<file path="src/rtl/spike_rate_decoder.sv">
// Spike-train receiver: counts spikes over a window of neuron update strobes and
// publishes each window count via a valid/ready register. Option: SPIKE_RATE_DECODER_EMA_EN.
module spike_rate_decoder #(
  parameter int CNT_W = 8,
  parameter int WIN_W = 16
) (
  input  logic             i_clk,
  input  logic             i_rst_n,
  input  logic             i_en,
  input  logic             i_spike,
  input  logic             i_run,
  input  logic [WIN_W-1:0] i_win_len,
  input  logic             i_clr_ovr,
  output logic [CNT_W-1:0] o_rate,
  output logic             o_rate_valid,
  input  logic             i_rate_ready,
  output logic             o_sat,
  output logic             o_overrun,
  output logic             o_busy
);

  localparam logic [CNT_W-1:0] CNT_MAX = '1;
  localparam logic [WIN_W-1:0] WIN_ONE = WIN_W'(1);

  typedef enum logic {IDLE, COUNT} state_t;

  state_t           r_state;
  state_t           w_nextState;
  logic [WIN_W-1:0] r_len;
  logic [WIN_W-1:0] r_tickCnt;
  logic [CNT_W-1:0] r_spikeCnt;
  logic             r_satFlag;
  logic [CNT_W-1:0] r_rate;
  logic             r_rateValid;
  logic             r_sat;
  logic             r_overrun;

  logic             w_start;
  logic             w_tick;
  logic             w_last;
  logic             w_blocked;
  logic [CNT_W-1:0] w_finalCnt;
  logic             w_finalSat;
  logic [CNT_W-1:0] w_rateNext;
  logic [WIN_W-1:0] w_lenLatch;

  always_ff @(posedge i_clk or negedge i_rst_n) begin
    if (!i_rst_n) r_state <= IDLE;
    else          r_state <= w_nextState;
  end

  always_comb begin
    w_nextState = r_state;
    case (r_state)
      IDLE:    if (i_run)  w_nextState = COUNT;
      COUNT:   if (!i_run) w_nextState = IDLE;
      default: w_nextState = IDLE;
    endcase
  end

  // A falling run beats a tick in the same cycle, so a tick needs run still high.
  assign w_start    = (r_state == IDLE) && i_run;
  assign w_tick     = (r_state == COUNT) && i_run && i_en;
  assign w_last     = w_tick && (r_tickCnt == (r_len - WIN_ONE));
  assign w_blocked  = i_spike && (r_spikeCnt == CNT_MAX);
  assign w_finalCnt = (i_spike && !w_blocked) ? (r_spikeCnt + CNT_W'(1)) : r_spikeCnt;
  assign w_finalSat = r_satFlag | w_blocked;
  assign w_lenLatch = (i_win_len == '0) ? WIN_ONE : i_win_len;

  always_ff @(posedge i_clk or negedge i_rst_n) begin
    if (!i_rst_n) begin
      r_len      <= '0;
      r_tickCnt  <= '0;
      r_spikeCnt <= '0;
      r_satFlag  <= 1'b0;
    end else if (w_start || w_last) begin
      r_len      <= w_lenLatch;
      r_tickCnt  <= '0;
      r_spikeCnt <= '0;
      r_satFlag  <= 1'b0;
    end else if (w_tick) begin
      r_tickCnt  <= r_tickCnt + WIN_ONE;
      r_spikeCnt <= w_finalCnt;
      r_satFlag  <= w_finalSat;
    end
  end

`ifdef SPIKE_RATE_DECODER_EMA_EN
  // Fixed point with 2 fractional bits; survives leaving COUNT, cleared only by reset.
  logic [CNT_W+1:0]        r_ema;
  logic signed [CNT_W+2:0] w_emaDiff;
  logic [CNT_W+1:0]        w_emaNext;

  assign w_emaDiff  = $signed({1'b0, w_finalCnt, 2'b00}) - $signed({1'b0, r_ema});
  assign w_emaNext  = r_ema + (CNT_W+2)'(w_emaDiff >>> 2);
  assign w_rateNext = w_emaNext[CNT_W+1:2];

  always_ff @(posedge i_clk or negedge i_rst_n) begin
    if (!i_rst_n)    r_ema <= '0;
    else if (w_last) r_ema <= w_emaNext;
  end
`else
  assign w_rateNext = w_finalCnt;
`endif

  always_ff @(posedge i_clk or negedge i_rst_n) begin
    if (!i_rst_n) begin
      r_rate      <= '0;
      r_sat       <= 1'b0;
      r_rateValid <= 1'b0;
    end else if (w_last) begin
      r_rate      <= w_rateNext;
      r_sat       <= w_finalSat;
      r_rateValid <= 1'b1;
    end else if (r_rateValid && i_rate_ready) begin
      r_rateValid <= 1'b0;
    end
  end

  // Setting overrun takes priority over a simultaneous clear request.
  always_ff @(posedge i_clk or negedge i_rst_n) begin
    if (!i_rst_n)                                    r_overrun <= 1'b0;
    else if (w_last && r_rateValid && !i_rate_ready) r_overrun <= 1'b1;
    else if (i_clr_ovr)                              r_overrun <= 1'b0;
  end

  assign o_rate       = r_rate;
  assign o_rate_valid = r_rateValid;
  assign o_sat        = r_sat;
  assign o_overrun    = r_overrun;
  assign o_busy       = (r_state == COUNT);

endmodule

</file>
<file path="config.mk">
export PLATFORM = ihp-sg13g2
export DESIGN_NAME = spike_rate_decoder
export DESIGN_NICKNAME = d
export VERILOG_FILES = /design/src/rtl/spike_rate_decoder.sv
export SDC_FILE = /design/constraint.sdc
export NUM_CORES = 1
export LEC_CHECK = 0
export ABC_AREA = 1
export BUFFER_PORTS_ARGS = -buffer_cell sg13g2_buf_2
export CORE_MARGIN = 22
export CORE_UTILIZATION = 53
export CTS_CLUSTER_DIAMETER = 80
export DETAILED_ROUTE_END_ITERATION = 8
export PLACE_DENSITY = 0.78
export SKIP_CTS_REPAIR_TIMING = 1
export SYNTH_ARGS = -nofsm -noshare
export SYNTH_HDL_FRONTEND = slang
export SYNTH_SLANG_ARGS = --single-unit
</file>
<file path="constraint.sdc">
create_clock -name i_clk -period 1.9 [get_ports i_clk]
set_clock_uncertainty 0.1 [all_clocks]
set_input_delay 0.38 -clock i_clk [delete_from_list [all_inputs] [get_ports i_clk]]
set_output_delay 0.38 -clock i_clk [all_outputs]
set_load 0.05 [all_outputs]
</file>
* Word level (Yosys, flattened, before mapping) *
Cells that the tools add are included.

word-level totals
  flip-flop bits (word level) = 53
  latch bits = 0
  RAM bits = 0
  bits in read-only memories = 0
  bits of input ports = 23
  output and inout bits = 12
  logic and storage cells = 45
  memories = 0

cells by class
  $add $sub $neg = 3
  multipliers = 0
  div/mod/pow operators = 0
  order comparisons = 0
  equality and inequality tests = 2
  shift operators = 0
  muxes and demuxes = 13
  bitwise logic cells = 2
  reductions and logical operators = 16

operators with widths
  cell                     number
  $mux W16                 3
  $mux W8                  3
  $add A16 B1 Y16 const B  1
  $eq A16 B16 Y1           1
  $logic_not A16 Y1        1
  $sub A16 B1 Y16 const B  1
  $logic_and A1 B1 Y1      9
  $add A8 B1 Y8 const B    1
  $eq A8 B8 Y1 const B     1
  $mux W1                  7
  $reduce_bool A2 Y1       3
  $logic_not A1 Y1         2
  $logic_or A1 B1 Y1       1
  $not A1 Y1               1
  $or A1 B1 Y1             1

* Longest topological paths before layout *
Gate-level depths: netlist of the first run.

  word-level depth = 7
  depth in mapped cells = 20
  mapped depth without buffers = 18

* Worst setup path after synthesis of the first run *
No wires, ideal clock.

  path type = reg2reg
  start = reg r_len[1]
  end = reg r_tickCnt[7]
  setup time = 127 ps
  arrival time = 1610 ps
  required time = 1673 ps
  path slack = 62 ps
  cell stages (with the launch flop) = 16
  path buffers = 2
  cell sequence = dfrbpq_1 nor2_2 nand3_1 nor3_2 nand3_1 nor3_1 nand3_1 nand2_1 nand2_1 xor2_1 nor2_1 nand3_1 buf_4 nand2_2 buf_2 nor3_1

between the ends
  longest elaborated chain between the ends = 5

RTL lines
  element                                                line  text
  start, declared                                        29    logic [WIN_W-1:0] r_len;
  start signal, assigned                                 77    r_len <= w_lenLatch;
  $sub A16 B1 Y16 *                                      64    assign w_last = w_tick && (r_tickCnt == (r_len - WIN_ONE));
  $eq A16 B16 Y1 *                                       64
  $logic_and A1 B1 Y1 *                                  64
  $logic_or A1 B1 Y1 *                                   76    end else if (w_start || w_last) begin
  $mux W16 / $reduce_bool A2 Y1 (equally long branches)  n/a
  end signal, assigned                                   82    r_tickCnt <= r_tickCnt + WIN_ONE;
  end, declared                                          30    logic [WIN_W-1:0] r_tickCnt;

Every way passes the cells marked *; elsewhere a longest branch is shown, timed or not.
A chain may end at the register's enable or synchronous reset.

* Worst setup path in the final report of the first run *
  start = reg r_len[0]
  end = reg r_satFlag

between the ends
  longest elaborated chain between the ends = 5

RTL lines
  element                                               line  text
  $sub A16 B1 Y16 *                                     64
  $eq A16 B16 Y1 *                                      64
  $logic_and A1 B1 Y1 *                                 64
  $logic_or A1 B1 Y1 *                                  76
  $mux W1 / $reduce_bool A2 Y1 (equally long branches)  n/a
  end signal, assigned                                  84    r_satFlag <= w_finalSat;
  end, declared                                         32    logic r_satFlag;

Marked as above.

==> run metrics, run 1 <==
DRT antenna net count=0; Longest Clk Path Bufs=2; RSZ-0062 raised after global routing=true; gr ovfl total=0; flops & latches, synth=53; Synth top area share=0.4899; hold violation total from the final report=0; via count=2392; Metal4 WL=58 µm; Post-Syn Nets=404; Num CTS Buffers=9; XOR/XNOR Fraction of Synth Area=0.05751; violated checks=negative setup slack; Worst Setup End Kind=flip-flop; nets=485; crit path launch type=flip-flop; Tap Cells=0; post-layout minimum cycle time=1.944 ns; vias in the first global route=2444; Final Cycle Share=1.023; hold-critical path depth=2; Non-Filler Instances=463; Total Routing Usage GR=0.05656; normalized max-slew margin=0.9066; I/O Pins=35; commonest non-fill, non-tap cell in the layout=nand2_1; count of cell types in the netlist=22; mux cell area share after synthesis=0; initial antenna violation count=0; Mapped Cells=381; setup slack at placement=-0.05933 ns; Inst Count DP=446; max frequency=0.5145 GHz; clk sinks=53; Final HPWL DP=6637 µm; TritonRoute pass-1 iters=4; Worst VDD drop=19.04 mV; CP Data Required Time=1.92 ns; wire length on Metal2=4847 µm; PD cells=356.0 nW/µm²; synth top area cells=dfrbpq_1, nand2_1, nor2_1; core area=9812 µm²; Area Growth Syn to Fin=17.67%; FF-to-FF Start=r_len[0]; first-pass GRT wire length=13840 µm; status=complete, but fails checks; Compound-Gate Fraction of Synth Area=0.04451; post-synthesis average cell area=13.91 µm²; drt wl/cell=18.23 µm; max cap viols=0; critical path fanouts, max=8; drc violations=0; Netlist Area Pre-Place=5300 µm²; R2R depth=16; sequential area share after synthesis=0.4899; Clock transition at path regs=0.05 ns; Hold Path Sink=o_rate[4]; Starting Density=0.5401; latest clock arrival within the worst-skew pair=0.23 ns; Fill cells=509; post-synthesis simple-gate area fraction=0.3300; most frequent cells in the layout=nand2_1, inv_1, nor2_1, dfrbpq_1, buf_2; root buf cell=buf_4; htree depth=3; RR Endpoint=r_satFlag; Max Transition Viols Final=0; number of buffers added on ports=34; worst-margin pin slew=0.2343 ns; Die Area=20740 µm²; max-fanout violation count=0; Placer Congestion=0.5493; CTS tree=built; dpl cell area=5812 µm²; Min-Delay Path Class=flip-flop to flip-flop; Finish-stage setup viols=50; Leakage=256.5 nW; Chip Width=144 µm; wire length on Metal3=3532 µm; largest net degree at the start of global routing=9; setup ws final=-0.04363 ns; flop-to-flop setup slack=-0.04 ns; row count=26; Finished Cell Area=6236 µm²; Hold Crit Start=o_rate[4]; Die Ht=144 µm; Routed WL=8439 µm; Synth area leader=dfrbpq_1; CP Data Arrival Time=1.96 ns; Ys Warns=1; fraction of layout cells with a size suffix above 1=0.1901; main combinational cell family by area after synthesis=simple AND/OR/NAND/NOR gates; diode count=0; DRT iter0 DRCs=116; vias per cell=5.166; WS Path Type=flip-flop to flip-flop
## per-layer routing
metal | part of all wire | GRT usage
Metal2 | 0.57 | 0.1457
Metal3 | 0.42 | 0.08766
Metal4 | 0.0069 | 0
Metal5 | 0 | 0
## power breakdown
part / internal [W] / switching, W
logic: 0.000105 / 0.000125
registers: 0.00156 / 0.0000267
clock network: 0.000179 / 0.000229
## cell families (layout without fill, tap and decap cells)
family / count (synthesis) / after routing
XOR/XNOR: 21 / 21
AO/OA/AOI/OAI: 26 / 26
buffers and inverters: 63 / 145
AND/OR/NAND/NOR: 218 / 218
flip-flops: 53 / 53
## metrics by stage
step	power (W)	TNS, ns	util	hold slack, ns
detailed placement	0.001806	-1.032	0.5923	0.1789
floorplan	0.001732	0	-	0.1679
global route	0.002301	-12.72	0.6355	0.1912
CTS	0.002210	-0.4568	0.6072	0.1928
global placement	0.001798	-0.2800	0.5923	0.1761
finish	0.002220	-1.027	0.6355	0.1902
## state kept, by name, indices dropped and copies added, names as in the netlist
register	flops
r_satFlag	1
r_len	16
o_rate_valid	1
r_tickCnt	16
r_spikeCnt	8
o_busy	1
o_overrun	1
o_sat	1
o_rate	8
## synthesized netlist by cell type (all sizes together)
cell    instances
nand4           4
nor2           59
nand2b          6
o21ai          12
xnor2          17
dfrbpq         53
nor2b           5
xor2            4
buf            12
nor3           23
inv            51
a21oi          14
nand2          85
and3            1
nand3          31
nor4            4
## worst max-delay path, cell delays in order (launching register included)
cell	delay, ns
dfrbpq_1	0.19
nor2_2	0.08
nand3_1	0.12
nor3_2	0.13
nand3_1	0.14
buf_2	0.13
o21ai_1	0.09
nand2_1	0.07
xnor2_1	0.10
nor2_1	0.07
nand3_1	0.08
nor2b_1	0.06
nand3_1	0.13
nand2_2	0.14
buf_8	0.12
buf_16	0.07
nor2_1	0.03
## worst max-delay path by stage
stage | startpoint | depth (start not counted) | end
after floorplan | r_len[1] | 15 | r_tickCnt[7]
after global placement | i_run | 19 | r_len[14]
after detailed placement | i_run | 19 | r_len[5]
after CTS | r_len[3] | 15 | r_len[5]
after global routing | r_len[0] | 15 | r_len[6]
final | r_len[0] | 16 | r_satFlag
## layout make-up
| type | instances | area [µm²] | area share |
|---|---|---|---|
| clock inverters | 3 | 16.33 | 0.002619 |
| repair buffers | 82 | 818.3 | 0.1312 |
| clock buffers | 9 | 130.6 | 0.02095 |
| multi-input cells | 265 | 2397 | 0.3843 |
| inverters | 51 | 277.6 | 0.04452 |
| flip-flops and latches | 53 | 2596 | 0.4164 |
Note: power is estimated with default switching activity, not from simulation.
==> run 2: changes to the inputs <==
--- a/config.mk
+++ b/config.mk
@@ -11,7 +11,7 @@
 export CORE_UTILIZATION = 53
 export CTS_CLUSTER_DIAMETER = 80
 export DETAILED_ROUTE_END_ITERATION = 8
-export PLACE_DENSITY = 0.78
+export PLACE_DENSITY = 0.82
 export SKIP_CTS_REPAIR_TIMING = 1
 export SYNTH_ARGS = -nofsm -noshare
 export SYNTH_HDL_FRONTEND = slang
==> constraint.sdc (replaced) <==
create_clock -name i_clk -period 1.9 [get_ports i_clk]
set_clock_uncertainty 0.1 [all_clocks]
set_input_delay 0.38 -clock i_clk [delete_from_list [all_inputs] [get_ports i_clk]]
set_output_delay 0.38 -clock i_clk [all_outputs]
set_load 0.01 [all_outputs]
==> run metrics, run 2 (synthesized netlist as in run 1, its figures left out) <==
clk sinks=53 (unchanged); vias per cell=5.416 (was 5.166); violated checks=negative setup slack (unchanged); Routed WL=8492 µm (was 8439 µm); worst-margin pin slew=0.2168 ns (was 0.2343 ns); Final HPWL DP=6786 µm (was 6637 µm); CP most frequent cell=nand3_1 (unchanged); max frequency=0.5209 GHz (was 0.5145 GHz); TritonRoute pass-1 iters=4 (unchanged); Tot Pwr=0.002203 W (was 0.002220 W); hold violation total from the final report=0 (unchanged); vias in the first global route=2432 (was 2444); root buf cell=buf_4 (unchanged); DRT iter0 DRCs=111 (was 116); dpl cell area=5837 µm² (was 5812 µm²); initial antenna violation count=0 (unchanged); crit path launch type=flip-flop (unchanged); via count=2502 (was 2392); diode count=0 (unchanged); CP Data Arrival Time=1.93 ns (was 1.96 ns); Tap Cells=0 (unchanged); post-layout minimum cycle time=1.920 ns (was 1.944 ns); setup_tns=-0.3769 ns (was -1.027 ns); largest registers=r_len: 16 flops, r_tickCnt: 16 flops (unchanged); CP Data Required Time=1.91 ns (was 1.92 ns); Finish-stage setup viols=41 (was 50); R2R depth=17 (was 16); setup ws final=-0.01967 ns (was -0.04363 ns); latest clock arrival within the worst-skew pair=0.23 ns (about the same); PD cells=359.1 nW/µm² (was 356.0 nW/µm²); normalized max-slew margin=0.9135 (was 0.9066); Starting Density=0.5401 (unchanged); Num CTS Buffers=9 (unchanged); commonest non-fill, non-tap cell in the layout=nand2_1 (unchanged); first-pass GRT wire length=13850 µm (was 13840 µm); drt wl/cell=18.38 µm (was 18.23 µm); Longest Clk Path Bufs=2 (unchanged); Clock transition at path regs=0.05 ns (about the same); RSZ-0062 raised after global routing=true (unchanged); Max Transition Viols Final=0 (unchanged); largest net degree at the start of global routing=9 (unchanged); Die Ht=144 µm (unchanged); Non-Filler Instances=462 (was 463); Fill cells=519 (was 509); Worst VDD drop=5.391 mV (was 19.04 mV); status=complete, but fails checks (unchanged); critical path fanouts, max=8 (unchanged); Total Routing Usage GR=0.05603 (was 0.05656); number of buffers added on ports=34 (unchanged); Min-Delay Path Class=primary input to flip-flop (was flip-flop to flip-flop); max cap viols=0 (unchanged); drc violations=0 (unchanged); Area Growth Syn to Fin=15.75% (was 17.67%); I/O Pins=35 (unchanged); core area=9812 µm² (unchanged); nets=484 (was 485); DRT antenna net count=0 (unchanged); crit-path max cell delay=0.20 ns (was 0.19 ns); Placer Congestion=0.5211 (was 0.5493); Final Cycle Share=1.010 (was 1.023); Slowest-stage cell, CP=dfrbpq_1 (unchanged); Leakage=257.7 nW (was 256.5 nW); hold-critical path depth=1 (was 2); CTS tree=built (unchanged); Critical Path, Cell by Cell=inv_1 -> nand3_1 -> nor3_2 -> nand3_1 -> buf_2 -> nor2_2 -> nand3_1 -> nand2_1 -> nand3_1 -> nand2_1 -> nand3_1 -> nor2b_1 -> nand3_1 -> nand2_2 -> buf_8 -> nand2_1 -> nand2_1 (was nor2_2 -> nand3_1 -> nor3_2 -> nand3_1 -> buf_2 -> o21ai_1 -> nand2_1 -> xnor2_1 -> nor2_1 -> nand3_1 -> nor2b_1 -> nand3_1 -> nand2_2 -> buf_8 -> buf_16 -> nor2_1); Worst Setup End Kind=flip-flop (unchanged); Chip Width=144 µm (unchanged); Die Area=20740 µm² (unchanged); Inst Count DP=448 (was 446); most frequent cells in the layout=nand2_1, nor2_1, inv_1, dfrbpq_1, buf_2 (was nand2_1, inv_1, nor2_1, dfrbpq_1, buf_2); Finished Cell Area=6134 µm² (was 6236 µm²); htree depth=3 (unchanged); fin util=0.6252 (was 0.6355); fraction of layout cells with a size suffix above 1=0.1602 (was 0.1901); row count=26 (unchanged); flop-to-flop setup slack=-0.02 ns (was -0.04 ns); max-fanout violation count=0 (unchanged); WS Path Type=flip-flop to flip-flop (unchanged); gr ovfl total=0 (unchanged)
## run 2: critical path: cells and delay by family (launching register included)
family                 cells  cell delay (ns)
buffers and inverters      3             0.30
and+or+nand+nor           14             1.21
DFF                        1             0.20
## run 2: area by class of cell
cell class / instances / area (µm²) / share of cell area
clock buffers: 9 / 130.6 / 0.02130
clock inverters: 3 / 16.33 / 0.002662
inverters: 51 / 277.6 / 0.04525
multi-input cells: 265 / 2348 / 0.3827
flip-flops and latches: 53 / 2600 / 0.4238
repair buffers: 81 / 762.0 / 0.1242
## run 2: layer usage
metal | vias to the layer above | routed length, µm | GRT usage
Metal4 | 2 | 279 | 0
Metal2 | 1028 | 4668 | 0.1464
Metal5 | - | 13 | 0
Metal3 | 63 | 3530 | 0.08534
Metal1 | 1409 | - | -
## run 2: worst paths after layout
check,from,to
max in group asynchronous,i_rst_n,r_len[6]
worst min-delay path,i_run,o_busy
worst max register to register,r_len[2],r_len[13]
min in group asynchronous,i_rst_n,r_tickCnt[12]
worst max-delay path,r_len[2],r_len[13]
worst min register to register,o_rate[4],o_rate[4]
## run 2: per-stage QoR
step / hold slack, ns / setup slack (ns)
after floorplan: 0.1679 / 0.06221
final: 0.1467 / -0.01967
after detailed placement: 0.1787 / -0.06828
after global placement: 0.1743 / -0.03038
after CTS: 0.1382 / -0.05828
after global routing: 0.1234 / -0.2033
## run 2: power by group
group          internal (W)  total (W)  switching, W
combinational     0.0000963   0.000213      0.000117
sequential          0.00156    0.00158     0.0000270
clock              0.000179   0.000406      0.000226
total               0.00183    0.00220      0.000370
==> run 3: changes to the inputs <==
--- a/config.mk
+++ b/config.mk
@@ -5,10 +5,12 @@
 export SDC_FILE = /design/constraint.sdc
 export NUM_CORES = 1
 export LEC_CHECK = 0
-export ABC_AREA = 1
 export BUFFER_PORTS_ARGS = -buffer_cell sg13g2_buf_2
+export CAP_MARGIN = 15
+export CELL_PAD_IN_SITES_DETAIL_PLACEMENT = 0
+export CELL_PAD_IN_SITES_GLOBAL_PLACEMENT = 1
 export CORE_MARGIN = 22
-export CORE_UTILIZATION = 53
+export CORE_UTILIZATION = 43
 export CTS_CLUSTER_DIAMETER = 80
 export DETAILED_ROUTE_END_ITERATION = 8
 export PLACE_DENSITY = 0.82
==> run metrics, run 3 <==
status=completed (was complete, but fails checks); hold violation total from the final report=0 (unchanged); Reg area=2607 µm² (was 2600 µm²); XOR/XNOR Fraction of Synth Area=0.1121 (was 0.05751); largest net degree at the start of global routing=9 (unchanged); crit path launch type=flip-flop (unchanged); synth top area cells=dfrbpq_1, xnor2_1, mux2_1 (was dfrbpq_1, nand2_1, nor2_1); Ys Warns=1 (unchanged); hold-critical path depth=1 (unchanged); Num CTS Buffers=9 (unchanged); Synth area leader=dfrbpq_1 (unchanged); CP Data Arrival Time=1.84 ns (was 1.93 ns); sequential power share=0.711 (was 0.719); core area=12420 µm² (was 9812 µm²); DRT antenna net count=0 (unchanged); first-pass GRT wire length=15130 µm (was 13850 µm); Critical Path, Cell by Cell=buf_1 -> xnor2_1 -> mux2_1 -> nor3_1 -> and4_1 -> o21ai_1 -> o21ai_1 -> buf_4 -> buf_8 -> mux2_1 (was inv_1 -> nand3_1 -> nor3_2 -> nand3_1 -> buf_2 -> nor2_2 -> nand3_1 -> nand2_1 -> nand3_1 -> nand2_1 -> nand3_1 -> nor2b_1 -> nand3_1 -> nand2_2 -> buf_8 -> nand2_1 -> nand2_1); Non-Filler Instances=399 (was 462); clock share of power=0.183 (was 0.184); R2R depth=10 (was 17); row count=29 (was 26); WS Path Type=flip-flop to flip-flop (unchanged); Final Cycle Share=0.9531 (was 1.010); most frequent cells in the layout=dfrbpq_1, buf_2, nor2_1, buf_1, xnor2_1 (was nand2_1, nor2_1, inv_1, dfrbpq_1, buf_2); Leakage=415.8 nW (was 257.7 nW); diode count=0 (unchanged); Finish-stage setup viols=0 (was 41); flops & latches, synth=53 (unchanged); root buf cell=buf_4 (unchanged); Hold Path Sink=o_busy (unchanged); nets=421 (was 484); RSZ-0062 raised after global routing=true (unchanged); vias in the first global route=2460 (was 2432); Switch Pwr=0.0003994 W (was 0.0003698 W); Tap Cells=0 (unchanged); drc violations=0 (unchanged); wire length on Metal2=5535 µm (was 4668 µm); commonest non-fill, non-tap cell in the layout=dfrbpq_1 (was nand2_1); Netlist Area Pre-Place=5568 µm² (was 5300 µm²); post-synthesis average cell area=17.24 µm² (was 13.91 µm²); crit-path max cell delay=0.21 ns (was 0.20 ns); Metal4 WL=218 µm (was 279 µm); Logic pwr share=0.106 (was 0.097); latest clock arrival within the worst-skew pair=0.24 ns (was 0.23 ns); CTS tree=built (unchanged); Inst Count DP=384 (was 448); Starting Density=0.4484 (was 0.5401); Synth top cells by count=dfrbpq_1, nor2_1, xnor2_1, nand2_1, mux2_1 (was nand2_1, nor2_1, dfrbpq_1, inv_1, nand3_1); Post-Syn Nets=346 (was 404); Mapped Cells=323 (was 381); Worst VDD drop=3.303 mV (was 5.391 mV); critical path fanouts, max=8 (unchanged); Routed WL=9512 µm (was 8492 µm); drt wl/cell=23.84 µm (was 18.38 µm); Final HPWL DP=7618 µm (was 6786 µm); Slowest-stage cell, CP=dfrbpq_1 (unchanged); TritonRoute pass-1 iters=4 (unchanged); CP Data Required Time=1.92 ns (was 1.91 ns); Die Ht=157.8 µm (was 144 µm); worst-margin pin slew=0.3060 ns (was 0.2168 ns); footprint of the multi-input gates=2723 µm² (was 2348 µm²); largest registers=r_len: 16 flops, r_tickCnt: 16 flops (unchanged); Clock transition at path regs=0.05 ns (about the same); Synth top area share=0.4663 (was 0.4899); Compound-Gate Fraction of Synth Area=0.05864 (was 0.04451); max frequency=0.5522 GHz (was 0.5209 GHz); I/O Pins=35 (unchanged); worst hold margin=0.1458 ns (was 0.1467 ns); count of cell types in the netlist=33 (was 22); max-fanout violation count=0 (unchanged); htree depth=3 (unchanged); main combinational cell family by area after synthesis=simple AND/OR/NAND/NOR gates (unchanged); mux cell area share after synthesis=0.06517 (was 0); RR Endpoint=r_len[2] (was r_len[13]); via count=2428 (was 2502); Min-Delay Path Class=primary input to flip-flop (unchanged); DRT iter0 DRCs=129 (was 111); Max Transition Viols Final=0 (unchanged); PD cells=365.1 nW/µm² (was 359.1 nW/µm²); initial antenna violation count=0 (unchanged); Fill cells=727 (was 519); Net Sw Frac=0.1765 (was 0.1679); flop-to-flop setup slack=0.09 ns (was -0.02 ns); Total Routing Usage GR=0.05489 (was 0.05603); vias per cell=6.085 (was 5.416); post-layout minimum cycle time=1.811 ns (was 1.920 ns); Pint=0.001863 W (was 0.001833 W); post-synthesis simple-gate area fraction=0.2509 (was 0.3300); Placer Congestion=0.4845 (was 0.5211); normalized max-slew margin=0.8780 (was 0.9135); sequential area share after synthesis=0.4663 (was 0.4899); Longest Clk Path Bufs=2 (unchanged); wire length on Metal3=3755 µm (was 3530 µm); gr ovfl total=0 (unchanged); number of buffers added on ports=34 (unchanged); Chip Width=157.8 µm (was 144 µm); clk sinks=53 (unchanged); Primary FF master, synth=dfrbpq_1 (unchanged); max cap viols=0 (unchanged); Worst Setup End Kind=flip-flop (unchanged); Hold Crit Start=i_run (unchanged); Die Area=24900 µm² (was 20740 µm²); most common cell in the netlist=dfrbpq_1 (was nand2_1); FF-to-FF Start=r_len[1] (was r_len[2]); fraction of layout cells with a size suffix above 1=0.1679 (was 0.1602); Area Growth Syn to Fin=11.27% (was 15.75%)
==> run 3: cell count changes after synthesis, sizes merged, moves of 13 or more <==
| cell | previous run | this run |
|---|---|---|
| nand2 | 85 | 22 |
| inv | 51 | 10 |
| nor3 | 23 | 8 |
| xor2 | 4 | 17 |
| mux2 | 0 | 20 |
| nor2 | 59 | 40 |
==> run 3: how the worst max path moves through the flow <==
stage	from	to	slack (ns)
3_5_place_dp	i_run	r_tickCnt[15]	-0.003
6_report	r_len[1]	r_len[2]	0.09
3_3_place_gp	i_run	r_tickCnt[15]	0.02
2_1_floorplan	i_en	r_tickCnt[15]	0.12
5_1_grt	r_len[7]	r_tickCnt[1]	-0.01
4_1_cts	r_len[5]	r_spikeCnt[7]	0.02
==> run 3: metal layers <==
layer,global-route usage,vias to the layer above,share of wire
Metal3,0.07661,36,0.39
Metal4,0,2,0.023
Metal1,-,1314,-
Metal5,0,-,0.00032
Metal2,0.1524,1076,0.58
==> run 3: logic make-up (layout without fill, tap and decap cells) <==
group | count (synthesis) | after routing
buf+inv | 21 | 97
compound gates | 33 | 33
flops | 53 | 53
simple gates | 153 | 153
mux | 20 | 20
xor+xnor | 43 | 43
==> run 3: critical path, delay by kind of cell (launching register included) <==
kind                      cells  cell delay [ns]
and+or+nand+nor               2             0.31
muxes                         2             0.34
DFF                           1             0.21
buffers and inverters         3             0.39
xor gates and xnor gates      1             0.12
AOI/OAI and AO/OA             2             0.22
==> run 3: power groups by stage <==
stage | logic [W] | clock network, W | registers (W)
4_1_cts | 0.000235 | 0.000429 | 0.00160
6_report | 0.000240 | 0.000414 | 0.00161
5_1_grt | 0.000264 | 0.000469 | 0.00161
3_3_place_gp | 0.000227 | 0 | 0.00162
2_1_floorplan | 0.000149 | 0 | 0.00162
3_5_place_dp | 0.000233 | 0 | 0.00163
==> run 3: final cells by class <==
class	instances	area share
Inverter	10	0.008785
Sequential cell	53	0.4208
Clock inverter	3	0.002635
Clock buffer	9	0.02108
Timing Repair Buffer	75	0.1072
Multi-Input combinational cell	249	0.4395
==> run 3: per-stage QoR <==
step	TNS (ns)	cell area [µm²]	power, W	util	worst slack, ns
2_1_floorplan	0	5568	0.001770	-	0.1166
3_3_place_gp	0	5995	0.001849	0.4828	0.02133
3_5_place_dp	-0.002540	5995	0.001858	0.4828	-0.002540
4_1_cts	0	6142	0.002268	0.4946	0.02486
5_1_grt	-0.02053	6196	0.002346	0.4990	-0.01474
6_report	0	6196	0.002262	0.4990	0.08912
